**src/rtl/irq_pkg.sv**
```systemverilog
// Shared widths and types for the irq_encoder request arbiter.
package irq_pkg;

  localparam int IRQ_N = 8;
  localparam int IRQ_W = 3;

  typedef logic [IRQ_N-1:0] irq_vec_t;
  typedef logic [IRQ_W-1:0] irq_code_t;

  function automatic irq_vec_t irq_onehot(input irq_code_t idx);
    irq_vec_t v;
    v = '0;
    v[idx] = 1'b1;
    return v;
  endfunction

endpackage

```
**src/rtl/prio_enc4.sv**
```systemverilog
// Combinational 4-to-2 priority encoder; the highest set input index wins.
module prio_enc4 (
  input  logic [3:0] in,
  output logic [1:0] code,
  output logic       any
);

  always_comb begin
    code = 2'd0;
    any  = 1'b1;
    casez (in)
      4'b1???: code = 2'd3;
      4'b01??: code = 2'd2;
      4'b001?: code = 2'd1;
      4'b0001: code = 2'd0;
      default: any  = 1'b0;
    endcase
  end

endmodule

```
**src/rtl/irq_encoder.sv**
```systemverilog
// Registered 8-to-3 priority encoder with sticky pending bits and valid/ack handshake.
// Optional IRQ_ENCODER_MASK_EN adds a mask input that excludes bits from arbitration.
module irq_encoder
  import irq_pkg::*;
(
  input  logic       clk,
  input  logic       rst_n,
  input  logic [7:0] req,
  input  logic       ack,
`ifdef IRQ_ENCODER_MASK_EN
  input  logic [7:0] mask,
`endif
  output logic [2:0] code,
  output logic       valid,
  output logic [7:0] pending
);

  irq_vec_t  pending_q, pending_d;
  irq_code_t code_q, code_d;
  logic      valid_q, valid_d;

  irq_vec_t  clear;
  irq_vec_t  eligible;
  logic [1:0] hi_code, lo_code;
  logic       hi_any, lo_any;
  irq_code_t  winner;
  logic       winner_any;

  // Set wins over clear: req is ORed in after the served bit is removed.
  always_comb begin
    clear     = (valid_q && ack) ? irq_onehot(code_q) : '0;
    pending_d = (pending_q & ~clear) | req;
`ifdef IRQ_ENCODER_MASK_EN
    eligible  = pending_d & ~mask;
`else
    eligible  = pending_d;
`endif
  end

  prio_enc4 u_enc_hi (
    .in   (eligible[7:4]),
    .code (hi_code),
    .any  (hi_any)
  );

  prio_enc4 u_enc_lo (
    .in   (eligible[3:0]),
    .code (lo_code),
    .any  (lo_any)
  );

  assign winner     = hi_any ? {1'b1, hi_code} : {1'b0, lo_code};
  assign winner_any = hi_any | lo_any;

  // The presented code is frozen until acknowledged, even if a higher index arrives.
  always_comb begin
    valid_d = valid_q;
    code_d  = code_q;
    if (!valid_q || ack) begin
      valid_d = winner_any;
      code_d  = winner_any ? winner : '0;
    end
  end

  always_ff @(posedge clk or negedge rst_n) begin
    if (!rst_n) begin
      pending_q <= '0;
      valid_q   <= 1'b0;
      code_q    <= '0;
    end else begin
      pending_q <= pending_d;
      valid_q   <= valid_d;
      code_q    <= code_d;
    end
  end

  assign code    = code_q;
  assign valid   = valid_q;
  assign pending = pending_q;

endmodule

```
**config.mk**
```make
export PLATFORM = asap7
export DESIGN_NAME = irq_encoder
export DESIGN_NICKNAME = d
export VERILOG_FILES = /design/src/rtl/irq_pkg.sv /design/src/rtl/prio_enc4.sv /design/src/rtl/irq_encoder.sv
export SDC_FILE = /design/constraint.sdc
export NUM_CORES = 1
export LEC_CHECK = 0
export ABC_AREA = 0
export BUFFER_PORTS_ARGS = -buffer_cell BUFx2_ASAP7_75t_R
export CAP_MARGIN = 20
export CORE_MARGIN = 1
export CORE_UTILIZATION = 53
export CORNER = WC
export CTS_CLUSTER_SIZE = 16
export DETAILED_ROUTE_END_ITERATION = 8
export GPL_ROUTABILITY_DRIVEN = 1
export GPL_TIMING_DRIVEN = 0
export PLACE_DENSITY = 0.92
export SETUP_SLACK_MARGIN = 10.0
export SYNTH_ARGS = -nofsm -noshare
export SYNTH_HDL_FRONTEND = slang
export SYNTH_SLANG_ARGS = --single-unit
```
**constraint.sdc**
```tcl
# times in ps, capacitances in fF
create_clock -name clk -period 620 [get_ports clk]
set_clock_uncertainty 20 [all_clocks]
set_input_delay 62 -clock clk [delete_from_list [all_inputs] [get_ports clk]]
set_output_delay 62 -clock clk [all_outputs]
set_load 1 [all_outputs]
```
# Word-level counts from Yosys, hierarchy flattened

Index checks and enable logic that the tools add are counted.
Widths: inputs -> output; s select.

Register bits: 12
Input port bits: 11
Output and inout port bits: 12
Word-level logic and storage cells: 30

$lt $le $gt $ge: 2
Eq/ne operators: 6
Multiplexer cells: 9
Bitwise gates (word level): 4
Reduce and logical (&&, ||, !) cells: 6

Operator list:

| cell               | number |
|---|---|
| $pmux 2 s3         | 2 |
| $and 8x8->8        | 1 |
| $eq 4x1->1 const B | 2 |
| $mux 8             | 1 |
| $not 8->8          | 1 |
| $or 8x8->8         | 1 |
| $reduce_or 4->1    | 2 |
| $eq 3x1->1 const B | 2 |
| $mux 3             | 2 |
| $eq 2x1->1 const B | 2 |
| $lt 3x4->1 const B | 1 |
| $demux 1 s3        | 1 |
| $ge 3x1->1 const B | 1 |
| $mux 1             | 3 |
| $logic_and 1x1->1  | 2 |
| $logic_not 1->1    | 1 |
| $logic_or 1x1->1   | 1 |
| $or 1x1->1         | 1 |

# Logic depth before layout (Yosys ltp)

Gate-level depths: netlist of run 1.

Depth after elaboration: 13
Gate-level depth with buffers: 6

# Hierarchy

A second synthesis of run 1 with hierarchy kept.

Cells, all modules: 67
Area, all modules: 9.185 µm²

Modules (own cells, without submodules):

| module      | times used | cells each | area an instance (µm²) | seq. area each (µm²) |
|---|---|---|---|---|
| irq_encoder | 1          | 57         | 8.281                  | 4.549 |
| prio_enc4   | 2          | 5          | 0.452                  | 0.000 |

# Worst setup path after synthesis of run 1

OpenSTA, ideal clock, no wires.

Path kind: flip-flop to flip-flop
From: register valid_q, in the netlist valid
To: register valid_q, in the netlist valid
Data arrival time: 397.4 ps
Slack: 188.2 ps
Stages on the path, launching flop included: 6
Period minus slack after synthesis: 431.8 ps
Path through: DFFASRHQNx1 -> OR2x2 -> OR4x1 -> AO22x2 -> OR3x1 -> OR5x1

Cells in the longest elaborated chain, start to end: 9

Ends and longest elaborated chain:

| what                                     | line              | text |
|---|---|---|
| start: declaration                       | irq_encoder.sv:20 | `logic valid_q, valid_d;` |
| start signal: assignment                 | irq_encoder.sv:72 | `valid_q <= valid_d;` |
| $logic_and 1x1->1                        | irq_encoder.sv:31 | `clear = (valid_q && ack) ? irq_onehot(code_q) : '0;` |
| $mux 8                                   | irq_encoder.sv:31 |  |
| $not 8->8                                | irq_encoder.sv:32 | `pending_d = (pending_q & ~clear) \| req;` |
| $and 8x8->8                              | irq_encoder.sv:32 |  |
| $or 8x8->8                               | irq_encoder.sv:32 |  |
| $eq 4x1->1, or another cell as far along | prio_enc4.sv:11   | `casez (in)` |
| $reduce_or 4->1 (no line)                | n/a               |  |
| $mux 1                                   | prio_enc4.sv:11   |  |
| $or 1x1->1                               | irq_encoder.sv:53 | `assign winner_any = hi_any \| lo_any;` |

Parallel ways exist; a longest one is shown, timed or not.
A chain may end at the register's enable or synchronous reset.

# Worst setup path after layout of run 1

Ends and elaborated chain as after synthesis.

==> flow_metrics.env, run 1 <==
export IMPL_status="finished, final reports clean"
export IMPL_cp_data_arrival_time_ps=494
export IMPL_fin_cells=133
export IMPL_fin_tns_setup_ps=0
export IMPL_pin_count=23
export IMPL_yosys_most_used_dff="DFFASRHQNx1"
export IMPL_wl_um=177
export IMPL_ys_warn_count=1
export IMPL_cp_num_buf_inv=0
export IMPL_io_buffers=22
export IMPL_dpl_hpwl_um=149
export IMPL_pre_cts_ws_ps=165
export IMPL_power_density_nw_per_um2=2580
export IMPL_viasPerCell=5.66
export IMPL_syn_inst=66
export IMPL_synth_top_area_share_pct=49.7
export IMPL_async_flop_share_pct=100
export IMPL_layout_drive_gt1_share_pct=35.9
export IMPL_critPathTopFamily="simple AND/OR/NAND/NOR gates"
export IMPL_fp_dieW_um=6.16
export IMPL_nNetsFinal=116
export IMPL_syn_to_final_growth_pct=35.5
export IMPL_rsz0062_at_grt="false"
export IMPL_wl_per_cell_um=1.33
export IMPL_period_share_pct=74.2
export IMPL_slew_violations=0
export IMPL_gp_congestion=0.524
export IMPL_tritoncts="built"
export IMPL_synth_area_um2=9.16
export IMPL_path_cells="OR2x2, OR4x1, AO22x2, OR3x1, OR5x1"
export IMPL_cp_slowest_cell="DFFASRHQNx1"
export IMPL_clock_sinks=12
export IMPL_start_util_pct=55.1
export IMPL_drtAntennaViolNets=0
export IMPL_drcViolationCount=0
export IMPL_startpoint_type="flip-flop"
export IMPL_maxCapViolations=0
export IMPL_critPathMaxStageDelay_ps=134
export IMPL_tightest_slew_ps=105
export IMPL_hold_viol=0
export IMPL_cts_root_buf="BUFx2"
export IMPL_grt_pass1_wl_um=289
export IMPL_rows=15
export IMPL_dieArea_um2=37.9
export IMPL_worst_hold_path_type="in -> async"
export IMPL_grt_overflow_total=0
export IMPL_ys_ff_latch=12
export IMPL_drt_iter0_drc=8
export IMPL_first_pass_iters=2
export IMPL_clock_latency_ps=59
export IMPL_max_clock_path_buffers=2
export IMPL_htreeDepth=1
export IMPL_vdd_drop_max_mv=0.859
export IMPL_avgSynthCellArea_um2=0.139
export IMPL_fp_dieH_um=6.16
export IMPL_setup_slack_ps=160
export IMPL_critPathKind="reg -> reg"
export IMPL_cp_max_fo=8
export IMPL_max_freq_mhz=2180
export IMPL_synthTopCellsByArea="DFFASRHQNx1 50%, INVx1 7.2%, AO21x1 4.8%"
export IMPL_yosysTopAreaCell="DFFASRHQNx1"
export IMPL_synth_seq_area_share_pct=49.7
export IMPL_cts_buffers=3
export IMPL_dp_cells=129
export IMPL_period_needed_ps=460
export IMPL_clkTransAtPathRegs_ps=31
export IMPL_setup_viol=0
export IMPL_grt_max_degree=13
export IMPL_grt_pass1_vias=708
export IMPL_cp_data_required_time_ps=654
export IMPL_core_um2=16.6
export IMPL_insertedDiodeCount=0
export IMPL_grtUsageTotal_pct=6.36
export IMPL_endpoint_kind="flip-flop"
export IMPL_maxSlewHeadroom_pct=67.1
export IMPL_post_cts_setup_buffers=0
export IMPL_num_vias=753
export IMPL_leakage_nw=123
export IMPL_netlist_cell_type_count=22
state kept, by name, indices dropped and copies added, names as in the netlist:
| signal | flops |
|---|---|
| valid | 1 |
| code | 3 |
| pending | 8 |
metal layers:
metal	up-vias	routed length [µm]	track usage [%]
M7	-	0	0
M6	0	0	0
M5	0	15	4.00
M4	17	22	3.07
M3	60	82	12.0
M2	390	56	12.6
M1	286	-	-
synthesized netlist by cell type, types with 2 or more instances:
cell type     n
OR4x1         4
AND2x2        2
AOI21x1       2
OR5x1         3
OR3x1         3
OR2x2         4
AO21x1        5
NAND2x1       3
DFFASRHQNx1  12
INVx1        15
OAI21x1       2
placed cells by master (no fill, tap or decap), types with 2 or more instances in the layout:
master       count
NAND2x1          3
OR4x1            4
OR2x2            4
BUFx2           27
OAI21x1          2
OR3x1            3
INVx1           15
DFFASRHQNx1     12
AOI21x1          2
TIEHIx1         12
AO21x1           5
OR5x1            3
AND2x2           2
area by class of cell:
class,instances,area (µm²)
Sequential cell,12,4.55
Fill cell,84,4.21
Multi-Input combinational cell,36,3.78
Timing Repair Buffer,23,1.68
Tap cell,30,0.875
Inverter,16,0.714
Tie cell,12,0.525
Clock buffer,3,0.219
Buffer,1,0.0729
report_power, final:
group	total, W	internal [W]	switching (W)
logic	0.00000595	0.00000251	0.00000335
registers	0.0000168	0.0000164	0.000000385
clock network	0.00000918	0.00000388	0.00000530
total	0.0000320	0.0000228	0.00000904
final timing paths:
check / to / slack, ps / startpoint / depth (start not counted)
min in group clk: pending[7] / 10 / req[7] / 2
max in group asynchronous: pending[0] / 550 / rst_n / 2
setup reg to reg: valid / 160 / valid / 5
hold reg to reg: pending[0] / 90 / pending[0] / 2
hold / removal: pending[6] / 4 / rst_n / 2
setup / recovery: valid / 160 / valid / 5
logic make-up (layout without fill, tap and decap cells):
family                 after synthesis  in the layout  synth area share (%)
AOI/OAI and AO/OA                   15             15                  18.8
buffers and inverters               17             43                  8.60
other                                1             12                 0.478
DFF                                 12             12                  49.7
and+or+nand+nor                     21             21                  22.5
stage by stage:
stage / area [µm²] / power, W / util (%) / hold slack (ps)
after floorplan: 9.64 / 0.0000206 / - / 13.8
after global placement: 12.1 / 0.0000230 / 72.9 / 53.4
after detailed placement: 12.1 / 0.0000231 / 72.9 / 53.8
after CTS: 12.4 / 0.0000320 / 74.6 / 4.95
after global routing: 12.4 / 0.0000328 / 74.6 / 2.64
final: 12.4 / 0.0000320 / 74.6 / 4.10
timing repair:
item                                   in CTS  in global routing
endpoints found under the hold margin      12                  0
resized for setup                           0                  0
hold buffers                                1                  0
No activity file was read; power rests on OpenSTA's default activity.
==> run 2: changes to the inputs <==
--- a/config.mk
+++ b/config.mk
@@ -9,13 +9,13 @@
 export BUFFER_PORTS_ARGS = -buffer_cell BUFx2_ASAP7_75t_R
 export CAP_MARGIN = 20
 export CORE_MARGIN = 1
-export CORE_UTILIZATION = 53
+export CORE_UTILIZATION = 45
 export CORNER = WC
 export CTS_CLUSTER_SIZE = 16
 export DETAILED_ROUTE_END_ITERATION = 8
 export GPL_ROUTABILITY_DRIVEN = 1
 export GPL_TIMING_DRIVEN = 0
-export PLACE_DENSITY = 0.92
+export PLACE_DENSITY = 0.84
 export SETUP_SLACK_MARGIN = 10.0
 export SYNTH_ARGS = -nofsm -noshare
 export SYNTH_HDL_FRONTEND = slang
==> constraint.sdc (replaced) <==
# times in ps, capacitances in fF
create_clock -name clk -period 390 [get_ports clk]
set_clock_uncertainty 20 [all_clocks]
set_input_delay 39 -clock clk [delete_from_list [all_inputs] [get_ports clk]]
set_output_delay 39 -clock clk [all_outputs]
set_load 1 [all_outputs]
==> run 2 against run 1 <==
  * The run now ends with setup timing unresolved
  * Fmax is 13% higher
  * Combinational power is 98% higher
  * Wire length is 21% higher
  * Critical path depth is 1 higher
  * Die area is 12% higher
  * Register-to-register slack worse by 180 ps
  * Non-clock buffer count is 15 higher
  * Final area is 10% higher
  * Global-route usage is 0.086 points higher
  * Highest routed layer unchanged
==> flow_metrics.env, run 2 (same netlist as run 1, synthesis figures left out) <==
export IMPL_status="finished with violations"
export IMPL_violations="setup timing"
export IMPL_power_density_nw_per_um2=3900
export IMPL_clock_latency_ps=60
export IMPL_maxCapViolations=0
export IMPL_cp_slowest_cell="DFFASRHQNx1"
export IMPL_critPathTopFamily="simple AND/OR/NAND/NOR gates"
export IMPL_num_vias=811
export IMPL_tightest_slew_ps=83.2
export IMPL_core_um2=19.4
export IMPL_pre_cts_ws_ps=-55.1
export IMPL_cp_data_required_time_ps=402
export IMPL_slew_violations=0
export IMPL_endpoint_kind="flip-flop"
export IMPL_dp_cells=131
export IMPL_fin_cells=150
export IMPL_path_cells="OR2x2, OR4x1, AO22x2, BUFx3, AOI21x1, OA33x2"
export IMPL_drtAntennaViolNets=0
export IMPL_cp_num_buf_inv=1
export IMPL_r2r_end="code[1]"
export IMPL_vdd_drop_max_mv=1.88
export IMPL_period_share_pct=105
export IMPL_tritoncts="built"
export IMPL_max_freq_mhz=2450
export IMPL_setup_viol=3
export IMPL_grt_max_degree=13
export IMPL_worst_hold_path_type="in -> reg"
export IMPL_cts_buffers=3
export IMPL_critPathKind="reg -> reg"
export IMPL_layout_drive_gt1_share_pct=45.8
export IMPL_largest_reg_flops=8
export IMPL_maxSlewHeadroom_pct=74.0
export IMPL_rows=16
export IMPL_fp_dieW_um=6.51
export IMPL_whs_endpoint="pending[2]"
export IMPL_first_pass_iters=2
export IMPL_period_needed_ps=408
export IMPL_rrSetupSlack_ps=-18
export IMPL_wl_per_cell_um=1.43
export IMPL_nNetsFinal=131
export IMPL_r2r_start="valid"
export IMPL_clock_sinks=12
export IMPL_syn_to_final_growth_pct=49.2
export IMPL_finalPower_w=0.0000532
export IMPL_startpoint_type="flip-flop"
export IMPL_grt_pass1_vias=789
export IMPL_hold_viol=0
export IMPL_leakage_nw=150
export IMPL_drcViolationCount=0
export IMPL_dpl_hpwl_um=152
export IMPL_critPathMaxStageDelay_ps=108
export IMPL_fillCellCount=109
export IMPL_rr_worst_depth=6
export IMPL_cts_root_buf="BUFx2"
export IMPL_insertedDiodeCount=0
export IMPL_drt_iter0_drc=14
export IMPL_fin_tns_setup_ps=-35.9
export IMPL_dieArea_um2=42.4
export IMPL_gp_congestion=0.483
export IMPL_grt_pass1_wl_um=336
export IMPL_grtUsageTotal_pct=6.44
export IMPL_rsz0062_at_grt="true"
export IMPL_layout_commonest_cell="BUFx2"
export IMPL_setup_slack_ps=-18.0
export IMPL_viasPerCell=5.41
export IMPL_fp_dieH_um=6.51
export IMPL_worstHoldPathCells=3
export IMPL_clkTransAtPathRegs_ps=32
export IMPL_min_from="req[2]"
export IMPL_seq_area_um2=4.55
export IMPL_pin_count=23
export IMPL_grt_overflow_total=0
export IMPL_io_buffers=22
export IMPL_max_clock_path_buffers=2
export IMPL_multi_input_area_um2=3.78
export IMPL_start_util_pct=47.3
export IMPL_cp_data_arrival_time_ps=420
export IMPL_mostFrequentLayoutCells="37 x BUFx2, 13 x INVx1, 12 x DFFASRHQNx1, 12 x TIEHIx1"
export IMPL_cp_max_fo=4
export IMPL_wl_um=215
export IMPL_htreeDepth=1
## run 2: cell count changes in the layout (fill, tap and decap cells not counted), sizes merged
cell | before | now
BUF | 27 | 42
## run 2: worst register-to-register path: stages (launching register included)
cell         delay [ps]
DFFASRHQNx1         108
OR2x2                52
OR4x1                64
AO22x2               50
BUFx3                32
AOI21x1              17
OA33x2               37
## run 2: layout make-up
type	count	share of cell area (%)
inverters	16	5.44
clock buffers	3	1.60
flip-flops and latches	12	33.3
multi-input cells	36	27.6
repair buffers	39	21.3
well taps	32	6.83
tie cells	12	3.84
## run 2: report_power, final
part	leakage [nW]	internal, W	switching, W
Sequential	36.5	0.0000261	0.000000384
Clock	2.83	0.00000617	0.00000874
Combinational	110	0.00000548	0.00000624
Total	150	0.0000377	0.0000154
## run 2: through the flow
stage | util [%] | hold WS (ps) | instance area, µm²
2_1_floorplan | - | -9.25 | 9.64
3_3_place_gp | 62.9 | 31.7 | 12.2
3_5_place_dp | 62.9 | 31.4 | 12.2
4_1_cts | 68.4 | 1.93 | 13.3
5_1_grt | 70.6 | 2.10 | 13.7
6_report | 70.6 | 4.01 | 13.7
## run 2: how the worst max path moves through the flow
| stage | endpoint | slack (ps) | start | depth (start not counted) |
|---|---|---|---|---|
| final | code[1] | -18 | valid | 6 |
| after global routing | valid | -25 | valid | 5 |
| after CTS | valid | -17 | valid | 5 |
| after detailed placement | valid | -55 | valid | 5 |
| after global placement | valid | -50 | valid | 5 |
| after floorplan | valid | -30 | valid | 5 |
## run 2: repair_timing
item	in CTS	in global routing
hold buffers	5	3
setup endpoints to repair	4	3
pin swaps	4	6
resized for setup	1	3
setup buffers	7	2
hold endpoints to repair	15	7
## run 2: per-layer routing
| layer | wire length, µm | track usage [%] | part of all wire [%] | vias to the layer above |
|---|---|---|---|---|
| M7 | 0 | 0 | 0 | - |
| M5 | 15 | 4.20 | 7.0 | 0 |
| M3 | 109 | 12.8 | 51 | 44 |
| M2 | 73 | 12.2 | 34 | 434 |
| M4 | 16 | 2.50 | 7.4 | 17 |
| M6 | 0 | 0 | 0 | 0 |
| M1 | - | - | - | 316 |
